===== config.mk =====
export PLATFORM = ihp-sg13g2
export DESIGN_NAME = id_ex_pipe_reg
export DESIGN_NICKNAME = d
export VERILOG_FILES = /design/src/rtl/id_ex_pipe_reg.sv
export SDC_FILE = /design/constraint.sdc
export NUM_CORES = 1
export LEC_CHECK = 0
export ABC_AREA = 1
export BUFFER_PORTS_ARGS = -buffer_cell sg13g2_buf_2
export CAP_MARGIN = 15
export CORE_AREA = 18 18 180 183
export DETAILED_ROUTE_END_ITERATION = 6
export DIE_AREA = 0 0 198 201
export PLACE_DENSITY = 0.74
export SLEW_MARGIN = 20
export SYNTH_ARGS = -nofsm -noshare
export SYNTH_HDL_FRONTEND = slang
export SYNTH_SLANG_ARGS = --single-unit

===== constraint.sdc =====
create_clock -name clk -period 0.8 [get_ports clk]
set_input_delay 0.08 -clock clk [delete_from_list [all_inputs] [get_ports clk]]
set_output_delay 0.08 -clock clk [all_outputs]
set_load 0.01 [all_outputs]

===== src/rtl/id_ex_pipe_reg.sv =====
// ID/EX pipeline register with load-use hazard detection, bubble insertion on stall/flush, and global hold.
// Optional stall/flush event counters are enabled by defining HAZARD_PERF_CNT_EN.
module id_ex_pipe_reg #(
  parameter int DATA_WIDTH = 32,
  parameter int ADDR_WIDTH = 5,
  parameter int CTRL_WIDTH = 8
) (
  input  logic                  clk,
  input  logic                  rst_n,
  input  logic                  ID_Valid,
  input  logic [DATA_WIDTH-1:0] ID_PC,
  input  logic [ADDR_WIDTH-1:0] ID_Rs1_Addr,
  input  logic [ADDR_WIDTH-1:0] ID_Rs2_Addr,
  input  logic                  ID_Rs1_Used,
  input  logic                  ID_Rs2_Used,
  input  logic [ADDR_WIDTH-1:0] ID_Rd_Addr,
  input  logic [DATA_WIDTH-1:0] ID_Rs1_Data,
  input  logic [DATA_WIDTH-1:0] ID_Rs2_Data,
  input  logic [DATA_WIDTH-1:0] ID_Imm,
  input  logic [CTRL_WIDTH-1:0] ID_Ctrl,
  input  logic                  ID_Reg_w,
  input  logic                  ID_Mem_r,
  input  logic                  ID_Mem_w,
  input  logic                  Flush,
  input  logic                  Hold,
  output logic                  EX_Valid,
  output logic [DATA_WIDTH-1:0] EX_PC,
  output logic [ADDR_WIDTH-1:0] EX_Rs1_Addr,
  output logic [ADDR_WIDTH-1:0] EX_Rs2_Addr,
  output logic [ADDR_WIDTH-1:0] EX_Rd_Addr,
  output logic [DATA_WIDTH-1:0] EX_Rs1_Data,
  output logic [DATA_WIDTH-1:0] EX_Rs2_Data,
  output logic [DATA_WIDTH-1:0] EX_Imm,
  output logic [CTRL_WIDTH-1:0] EX_Ctrl,
  output logic                  EX_Reg_w,
  output logic                  EX_Mem_r,
  output logic                  EX_Mem_w,
`ifdef HAZARD_PERF_CNT_EN
  output logic [31:0]           Stall_Cnt,
  output logic [31:0]           Flush_Cnt,
`endif
  output logic                  Stall
);

  logic                  ex_valid_q,    ex_valid_d;
  logic [DATA_WIDTH-1:0] ex_pc_q,       ex_pc_d;
  logic [ADDR_WIDTH-1:0] ex_rs1_addr_q, ex_rs1_addr_d;
  logic [ADDR_WIDTH-1:0] ex_rs2_addr_q, ex_rs2_addr_d;
  logic [ADDR_WIDTH-1:0] ex_rd_addr_q,  ex_rd_addr_d;
  logic [DATA_WIDTH-1:0] ex_rs1_data_q, ex_rs1_data_d;
  logic [DATA_WIDTH-1:0] ex_rs2_data_q, ex_rs2_data_d;
  logic [DATA_WIDTH-1:0] ex_imm_q,      ex_imm_d;
  logic [CTRL_WIDTH-1:0] ex_ctrl_q,     ex_ctrl_d;
  logic                  ex_reg_w_q,    ex_reg_w_d;
  logic                  ex_mem_r_q,    ex_mem_r_d;
  logic                  ex_mem_w_q,    ex_mem_w_d;

  logic rs1_match;
  logic rs2_match;
  logic hazard;
  logic stall;
  logic bubble;

  // A load in EX whose rd feeds an ID source cannot be forwarded in time; x0 is never a real producer.
  always_comb begin
    rs1_match = ID_Rs1_Used && (ID_Rs1_Addr == ex_rd_addr_q);
    rs2_match = ID_Rs2_Used && (ID_Rs2_Addr == ex_rd_addr_q);
    hazard    = ex_valid_q && ex_mem_r_q && (ex_rd_addr_q != '0) && (rs1_match || rs2_match);
    stall     = hazard && ID_Valid && !Flush && !Hold;
    bubble    = Flush || stall || !ID_Valid;
  end

  assign Stall = stall;

  always_comb begin
    ex_valid_d    = ex_valid_q;
    ex_pc_d       = ex_pc_q;
    ex_rs1_addr_d = ex_rs1_addr_q;
    ex_rs2_addr_d = ex_rs2_addr_q;
    ex_rd_addr_d  = ex_rd_addr_q;
    ex_rs1_data_d = ex_rs1_data_q;
    ex_rs2_data_d = ex_rs2_data_q;
    ex_imm_d      = ex_imm_q;
    ex_ctrl_d     = ex_ctrl_q;
    ex_reg_w_d    = ex_reg_w_q;
    ex_mem_r_d    = ex_mem_r_q;
    ex_mem_w_d    = ex_mem_w_q;
    if (!Hold) begin
      // Payload fields are loaded even for a bubble; only the qualifying control bits are cleared.
      ex_pc_d       = ID_PC;
      ex_rs1_addr_d = ID_Rs1_Addr;
      ex_rs2_addr_d = ID_Rs2_Addr;
      ex_rs1_data_d = ID_Rs1_Data;
      ex_rs2_data_d = ID_Rs2_Data;
      ex_imm_d      = ID_Imm;
      ex_ctrl_d     = ID_Ctrl;
      if (bubble) begin
        ex_valid_d   = 1'b0;
        ex_rd_addr_d = '0;
        ex_reg_w_d   = 1'b0;
        ex_mem_r_d   = 1'b0;
        ex_mem_w_d   = 1'b0;
      end else begin
        ex_valid_d   = 1'b1;
        ex_rd_addr_d = ID_Rd_Addr;
        ex_reg_w_d   = ID_Reg_w;
        ex_mem_r_d   = ID_Mem_r;
        ex_mem_w_d   = ID_Mem_w;
      end
    end
  end

  always_ff @(posedge clk or negedge rst_n) begin
    if (!rst_n) begin
      ex_valid_q    <= 1'b0;
      ex_pc_q       <= '0;
      ex_rs1_addr_q <= '0;
      ex_rs2_addr_q <= '0;
      ex_rd_addr_q  <= '0;
      ex_rs1_data_q <= '0;
      ex_rs2_data_q <= '0;
      ex_imm_q      <= '0;
      ex_ctrl_q     <= '0;
      ex_reg_w_q    <= 1'b0;
      ex_mem_r_q    <= 1'b0;
      ex_mem_w_q    <= 1'b0;
    end else begin
      ex_valid_q    <= ex_valid_d;
      ex_pc_q       <= ex_pc_d;
      ex_rs1_addr_q <= ex_rs1_addr_d;
      ex_rs2_addr_q <= ex_rs2_addr_d;
      ex_rd_addr_q  <= ex_rd_addr_d;
      ex_rs1_data_q <= ex_rs1_data_d;
      ex_rs2_data_q <= ex_rs2_data_d;
      ex_imm_q      <= ex_imm_d;
      ex_ctrl_q     <= ex_ctrl_d;
      ex_reg_w_q    <= ex_reg_w_d;
      ex_mem_r_q    <= ex_mem_r_d;
      ex_mem_w_q    <= ex_mem_w_d;
    end
  end

  assign EX_Valid    = ex_valid_q;
  assign EX_PC       = ex_pc_q;
  assign EX_Rs1_Addr = ex_rs1_addr_q;
  assign EX_Rs2_Addr = ex_rs2_addr_q;
  assign EX_Rd_Addr  = ex_rd_addr_q;
  assign EX_Rs1_Data = ex_rs1_data_q;
  assign EX_Rs2_Data = ex_rs2_data_q;
  assign EX_Imm      = ex_imm_q;
  assign EX_Ctrl     = ex_ctrl_q;
  assign EX_Reg_w    = ex_reg_w_q;
  assign EX_Mem_r    = ex_mem_r_q;
  assign EX_Mem_w    = ex_mem_w_q;

`ifdef HAZARD_PERF_CNT_EN
  logic [31:0] stall_cnt_q, stall_cnt_d;
  logic [31:0] flush_cnt_q, flush_cnt_d;

  // Stall already excludes Hold; Flush must be qualified here since it is ignored while held.
  always_comb begin
    stall_cnt_d = stall_cnt_q;
    flush_cnt_d = flush_cnt_q;
    if (stall && (stall_cnt_q != 32'hFFFF_FFFF)) begin
      stall_cnt_d = stall_cnt_q + 32'd1;
    end
    if (Flush && !Hold && (flush_cnt_q != 32'hFFFF_FFFF)) begin
      flush_cnt_d = flush_cnt_q + 32'd1;
    end
  end

  always_ff @(posedge clk or negedge rst_n) begin
    if (!rst_n) begin
      stall_cnt_q <= '0;
      flush_cnt_q <= '0;
    end else begin
      stall_cnt_q <= stall_cnt_d;
      flush_cnt_q <= flush_cnt_d;
    end
  end

  assign Stall_Cnt = stall_cnt_q;
  assign Flush_Cnt = flush_cnt_q;
`endif

endmodule


==> flow_metrics.py, run 1 <==
metrics = {
    "layout": {
        "n_antenna_cell": 0,
        "instances_no_fill": 1002,
        "syn2layout_area_growth_pct": 74.7,
        "finalInstanceArea_um2": 19200,
        "nets": 1159,
        "drive_above_1_share_pct": 44.7,
    },
    "job": {
        "drv_cap": 0,
    },
    "timing": {
        "finalSetupViolCount": 15,
        "fin_ws_ns": -0.502,
        "fmax_mhz": 768,
        "tns_ns": -3.51,
        "slew_headroom_pct": 90.4,
        "tightest_slew_ns": 0.240,
        "finalMaxSlewViolations": 0,
        "drv_fanout": 1,
        "layout_min_cycle_time_ns": 1.30,
        "final_hold_viol_count": 0,
        "rsz0062_at_grt": "true",
        "period_share_pct": 163,
        "fin_worst_skew_ns": 0.00358,
    },
    "run_status": {
        "status": "finished with violations",
        "violations": "max-fanout violations, negative setup slack",
    },
    "place": {
        "dp.cells": 784,
        "place_congestion": 0.607,
        "io_buffers": 316,
        "place_area_um2": 14800,
        "dp_hpwl_um": 22600,
    },
    "critical_path": {
        "path_max_fanout": 4,
        "critical_path_class": "register to output pin",
        "worst-r2r-setup-slack_ns": -0.40,
        "arrival_ns": 1.22,
        "critPathMaxStageDelay_ns": 0.22,
        "required_ns": 0.72,
        "startpoint": "EX_Rd_Addr[2]",
        "crit_chain": "inv_1 > nand2_1 > nand2_2 > nor2_2 > nand3_1 > nand2_2 > nand2_2 > buf_8 > inv_4 > buf_8",
        "endpoint_kind": "output pin",
        "rr_endpoint": "EX_Rd_Addr[1]",
        "startpoint_type": "register",
        "r2r_cells": 10,
        "cp_common_cell": "nand2_2",
        "worst_path_max_delay_cell": "dfrbpq_2",
        "reg2reg_from": "EX_Rd_Addr[1]",
    },
    "logic_synthesis": {
        "ys.flop_type": "dfrbpq_1",
        "synth_top_cell_area_share_pct": 69.0,
        "netlist_instances": 395,
        "synthTopCellsByCount": "155 x dfrbpq_1, 142 x mux2_1, 37 x nand2_1, 11 x buf_2, 11 x nand3_1",
        "synth_area_um2": 11000,
        "yosysUniqueCellTypes": 17,
        "yosysWarnings": 1,
        "synth.area.top_cells": "dfrbpq_1 69%, mux2_1 23%, nand2_1 2.4%, buf_2 0.91%, nand3_1 0.91%",
        "yosysSeqAreaShare_pct": 69.0,
        "yosys.cell_count.top_type": "dfrbpq_1",
        "yosys.area.top_type": "dfrbpq_1",
        "synth_fp_nets": 556,
        "synth_area_per_cell_um2": 27.9,
        "ys_ff_latch": 155,
    },
    "clock_network": {
        "h-tree-depth": 5,
        "path_clk_slew_ns": 0.03,
        "cts_tree": "built",
        "clock_sinks": 155,
        "insertion_delay_ns": 0.37,
        "cts_buffer_depth": 3,
        "cts_buffers": 49,
        "clockRootBuffer": "buf_8",
    },
    "detailed_routing": {
        "routedWlPerCell_um": 35.7,
        "ant_nets": 0,
        "drt_wl_total_um": 35800,
        "first_pass_iters": 4,
        "num_vias": 5711,
        "avgViaCountPerCell": 5.70,
        "drc": 0,
        "drt_iter0_drc": 334,
    },
    "grt": {
        "first_global_vias": 6061,
        "grtUsageTotal_pct": 11.6,
        "grt_start_max_net_pins": 17,
        "overflow": 0,
        "antenna_found_initial": 0,
        "grt_first_pass_wirelength_um": 50900,
    },
    "power_and_ir_drop": {
        "intPower_w": 0.0188,
        "swShare_pct": 17.8,
        "power_density_nw_per_um2": 1190,
        "p_switching_w": 0.00405,
        "p_comb_share_pct": 11.8,
        "seq_power_share_pct": 50.3,
        "ir_worst_vdd_mv": 29.7,
        "power.leakage_nw": 691,
        "clkPwrFrac_pct": 38.0,
    },
    "floorplan": {
        "nWellTaps": 0,
        "core_region_area_um2": 26300,
        "fp-row-count": 43,
        "die_y_um": 201,
        "die_w_um": 198,
        "io_pins": 317,
        "start_util_pct": 41.9,
        "dieArea_um2": 39800,
    },
    "hold_path": {
        "hold_path_class": "input pin to asynchronous set/reset pin",
    },
}
-- what timing repair did --
action                                 in CTS  in global routing
pin swaps                                   9                  9
gates cloned                                0                  0
gates resized for setup                    20                 28
setup buffers                               8                  5
endpoints found under the hold margin     155                  0
setup endpoints to repair                  17                 21
hold buffers                              156                  0
-- per-layer routing --
layer   track usage (%)  wire length [um]  vias to the layer above
Metal4            0.408              1250                        0
Metal1                -                 -                     2706
Metal2             31.2             19900                     2818
Metal5                0                 0                        -
Metal3             16.7             14600                      187
-- logic make-up after synthesis --
logic type | count (synthesis) | share of synthesized area [%]
flops | 155 | 69.0
xor+xnor | 5 | 0.659
simple gates | 58 | 4.14
mux | 142 | 23.4
buf+inv | 29 | 2.31
compound gates | 6 | 0.544
-- cells in the final DEF, fill, tap and decap left out --
cell type      count
nand2_2            8
buf_1             46
buf_4              2
inv_2              1
nand2_1           30
mux2_1           142
xor2_1             3
nor3_1             1
inv_1             11
buf_8             70
dlygate4sd3_1    156
a21oi_2            1
o21ai_1            5
nor2_1             3
buf_2            331
dfrbpq_1         144
buf_16            17
xnor2_1            2
nor2_2             4
nand3_1           11
inv_4              2
dfrbpq_2          11
nor3_2             1
-- power by group through the flow --
| stage | Combinational [W] | Clock (W) | Sequential [W] |
|---|---|---|---|
| floorplan | 0.000612 | 0 | 0.0116 |
| finish | 0.00269 | 0.00867 | 0.0115 |
| global placement | 0.00202 | 0 | 0.0115 |
| CTS | 0.00256 | 0.00863 | 0.0114 |
| global route | 0.00284 | 0.00909 | 0.0115 |
| detailed placement | 0.00205 | 0 | 0.0115 |
-- critical path, delay by kind of cell, from the launching register on --
family	cells	cell delay, ns
buffers and inverters	4	0.22
flip-flops	1	0.22
AND/OR/NAND/NOR	6	0.40
-- stage by stage --
step	hold slack [ns]	total power (W)	setup WS [ns]	util (%)
floorplan	0.177	0.0122	-0.0245	-
detailed placement	0.254	0.0136	-0.242	56.3
finish	0.105	0.0228	-0.502	73.2
global placement	0.250	0.0135	-0.0999	56.2
global route	0.115	0.0235	-0.581	73.2
CTS	0.109	0.0226	-0.456	72.4
-- flip-flops by register name, indices dropped and copies added (netlist names) --
| signal | flops |
|---|---|
| EX_Rs2_Addr | 5 |
| EX_Rd_Addr | 5 |
| EX_Mem_w | 1 |
| EX_Ctrl | 8 |
| EX_Valid | 1 |
| EX_PC | 32 |
| EX_Rs1_Addr | 5 |
| EX_Reg_w | 1 |
| EX_Mem_r | 1 |
| EX_Imm | 32 |
| EX_Rs1_Data | 32 |
| EX_Rs2_Data | 32 |
-- how the worst max path moves through the flow --
stage,end,slack (ns)
6_report,Stall,-0.50
5_1_grt,Stall,-0.58
4_1_cts,Stall,-0.46
3_5_place_dp,EX_PC[28],-0.24
3_3_place_gp,EX_Rd_Addr[3],-0.1
2_1_floorplan,EX_Rd_Addr[0],-0.02
-- cell type report --
type | instances | area (um2)
Inverter | 9 | 61.7
Multi-Input combinational cell | 211 | 3200
Clock buffer | 50 | 1510
Fill cell | 926 | 7050
Timing Repair Buffer | 572 | 6820
Clock inverter | 5 | 27.2
Sequential cell | 155 | 7610
Power figures use the tool's default switching activity.
==> inputs of run 2 (changes only) <==
--- a/config.mk
+++ b/config.mk
@@ -5,12 +5,12 @@
 export SDC_FILE = /design/constraint.sdc
 export NUM_CORES = 1
 export LEC_CHECK = 0
-export ABC_AREA = 1
+export ABC_AREA = 0
 export BUFFER_PORTS_ARGS = -buffer_cell sg13g2_buf_2
 export CAP_MARGIN = 15
-export CORE_AREA = 18 18 180 183
+export CORE_AREA = 18 18 181 184
 export DETAILED_ROUTE_END_ITERATION = 6
-export DIE_AREA = 0 0 198 201
+export DIE_AREA = 0 0 199 202
 export PLACE_DENSITY = 0.74
 export SLEW_MARGIN = 20
 export SYNTH_ARGS = -nofsm -noshare
==> constraint.sdc (replaced) <==
create_clock -name clk -period 0.8 [get_ports clk]
set_input_delay 0.08 -clock clk [delete_from_list [all_inputs] [get_ports clk]]
set_output_delay 0.08 -clock clk [all_outputs]
set_load 0.005 [all_outputs]
==> flow_metrics.py, run 2 <==
metrics = {
    "timing": {
        "rsz0062_at_grt": "true",
        "fmax_mhz": 728,
        "drv_fanout": 1,
        "finalMaxSlewViolations": 0,
        "tightest_slew_ns": 0.251,
        "finalSetupViolCount": 14,
        "fin_ws_ns": -0.573,
        "layout_min_cycle_time_ns": 1.37,
        "period_share_pct": 172,
        "final_hold_viol_count": 0,
        "fin_worst_skew_ns": 0.00759,
        "slew_headroom_pct": 90.0,
    },
    "place": {
        "place_congestion": 0.592,
        "place_ws_ns": -0.156,
        "place_area_um2": 14800,
        "dp_hpwl_um": 23400,
        "io_buffers": 316,
        "dp.cells": 762,
    },
    "critical_path": {
        "critical_path_class": "register to output pin",
        "arrival_ns": 1.29,
        "reg2reg_from": "EX_Rd_Addr[1]",
        "path_max_fanout": 4,
        "endpoint_kind": "output pin",
        "endpoint": "Stall",
        "required_ns": 0.72,
        "startpoint": "EX_Rd_Addr[1]",
        "rr_endpoint": "EX_Rd_Addr[2]",
        "startpoint_type": "register",
        "r2r_cells": 7,
        "worst-r2r-setup-slack_ns": -0.25,
    },
    "logic_synthesis": {
        "synth_top_cell_area_share_pct": 67.6,
        "synth_compound_area_share_pct": 2.21,
        "yosys.cell_count.top_type": "dfrbpq_1",
        "yosysSeqAreaShare_pct": 67.6,
        "yosysUniqueCellTypes": 20,
        "ys_ff_latch": 155,
        "synth_simple_gate_area_share_pct": 2.91,
        "synth_area_um2": 11200,
        "synth.area.top_cells": "dfrbpq_1 68%, mux2_1 24%, buf_4 1.8%, a21o_1 1.4%, xor2_1 1.0%",
        "yosysWarnings": 1,
        "synthTopCellsByCount": "155 x dfrbpq_1, 146 x mux2_1, 14 x buf_4, 12 x a21o_1, 10 x and2_1",
        "synth_xor_area_share_pct": 1.29,
        "netlist_instances": 382,
        "synth_area_per_cell_um2": 29.4,
        "synth_comb_area_leader": "multiplexers",
        "synthMuxAreaShare_pct": 23.6,
        "yosys.area.top_type": "dfrbpq_1",
        "ys.flop_type": "dfrbpq_1",
        "synth_fp_nets": 543,
    },
    "clock_network": {
        "path_clk_slew_ns": 0.03,
        "clockRootBuffer": "buf_8",
        "cts_buffers": 49,
        "h-tree-depth": 5,
        "cts_tree": "built",
        "clock_sinks": 155,
        "insertion_delay_ns": 0.37,
        "cts_buffer_depth": 3,
    },
    "layout": {
        "nets": 1140,
        "finalInstanceArea_um2": 19100,
        "syn2layout_area_growth_pct": 70.2,
        "final_cell_mix": "339 x buf_2, 154 x dlygate4sd3_1, 146 x mux2_1",
        "final_common_cell": "buf_2",
        "drive_above_1_share_pct": 44.3,
        "n_antenna_cell": 0,
        "instances_no_fill": 984,
    },
    "detailed_routing": {
        "drc": 0,
        "routedWlPerCell_um": 36.2,
        "first_pass_iters": 4,
        "num_vias": 5658,
        "drt_iter0_drc": 307,
        "drt_wl_total_um": 35600,
        "ant_nets": 0,
        "avgViaCountPerCell": 5.75,
    },
    "hold_path": {
        "hold_path_class": "input pin to register",
    },
    "power_and_ir_drop": {
        "ir_worst_vdd_mv": 11.1,
        "power.leakage_nw": 696,
        "power_density_nw_per_um2": 1190,
    },
    "grt": {
        "first_global_vias": 6014,
        "grtUsageTotal_pct": 11.5,
        "grt_start_max_net_pins": 17,
        "overflow": 0,
        "grt_first_pass_wirelength_um": 50900,
        "antenna_found_initial": 0,
    },
    "run_status": {
        "status": "finished with violations",
        "violations": "max-fanout violations, negative setup slack",
    },
    "floorplan": {
        "io_pins": 317,
        "fp-row-count": 43,
        "dieArea_um2": 40200,
        "nWellTaps": 0,
        "start_util_pct": 42.5,
        "core_region_area_um2": 26400,
        "die_w_um": 199,
        "die_y_um": 202,
    },
    "job": {
        "drv_cap": 0,
    },
}
## run 2: cell count changes after synthesis, sizes merged, moves of 6 or more
cell	before	now
a21o	0	12
and2	0	10
and3	0	8
inv	9	0
nand2	38	1
nand3	11	2
nor2	7	1
## run 2: worst max-delay path: stages, from the launching register on
cell,delay (ns)
dfrbpq_2,0.20
buf_8,0.08
xnor2_1,0.10
and2_2,0.15
a22oi_1,0.09
buf_1,0.11
nor3_2,0.08
buf_2,0.11
## run 2: what timing repair did
action,CTS,global route
setup buffers,14,10
hold buffers,154,0
endpoints found under the hold margin,157,0
endpoints found under the setup margin,17,31
pin swaps,3,9
resized for setup,13,20
## run 2: kinds of logic after synthesis
kind of cell / Yosys count
flip-flops: 155
buffers and inverters: 22
AO/OA/AOI/OAI: 20
XOR/XNOR: 10
multiplexers: 146
AND/OR/NAND/NOR: 29
## run 2: final cells by class
type | instances | area, um2
Timing Repair Buffer | 568 | 6600
Clock buffer | 51 | 1520
Sequential cell | 155 | 7620
Clock inverter | 5 | 27.2
Fill cell | 967 | 7320
Multi-Input combinational cell | 205 | 3370
## run 2: per-stage QoR
stage | util, % | total power, W | hold WS, ns | TNS (ns)
after global routing | 72.3 | 0.0235 | 0.00942 | -3.56
after floorplan | - | 0.0122 | 0.177 | -0.745
final | 72.3 | 0.0229 | 0.0217 | -2.73
after detailed placement | 56.1 | 0.0136 | 0.273 | -1.49
after global placement | 56.1 | 0.0135 | 0.271 | -1.15
after CTS | 71.9 | 0.0227 | 0.00374 | -2.43
## run 2: how the worst min path moves through the flow
stage                    endpoint  slack (ns)  cells past startpoint           from
global route        EX_Rd_Addr[2]       0.009                      3  ID_Rd_Addr[2]
CTS                 EX_Rd_Addr[2]       0.004                      3  ID_Rd_Addr[2]
detailed placement      EX_Imm[6]        0.27                      2      ID_Imm[6]
finish              EX_Rd_Addr[2]        0.02                      3  ID_Rd_Addr[2]
floorplan              EX_Ctrl[0]        0.18                      0          rst_n
global placement        EX_Imm[0]        0.27                      2      ID_Imm[0]
## run 2: layer usage
layer,part of all wire [%],global-route usage (%),vias to the layer above,routed length (um)
Metal5,0.042,0,-,15
Metal4,4.3,0.516,2,1540
Metal1,-,-,2693,-
Metal3,37,15.1,186,13100
Metal2,59,32.0,2777,20900
## run 2: report_power, final
group / internal [W] / switching, W
Clock: 0.00597 / 0.00271
Sequential: 0.0112 / 0.000320
Combinational: 0.00170 / 0.000940
Total: 0.0189 / 0.00397
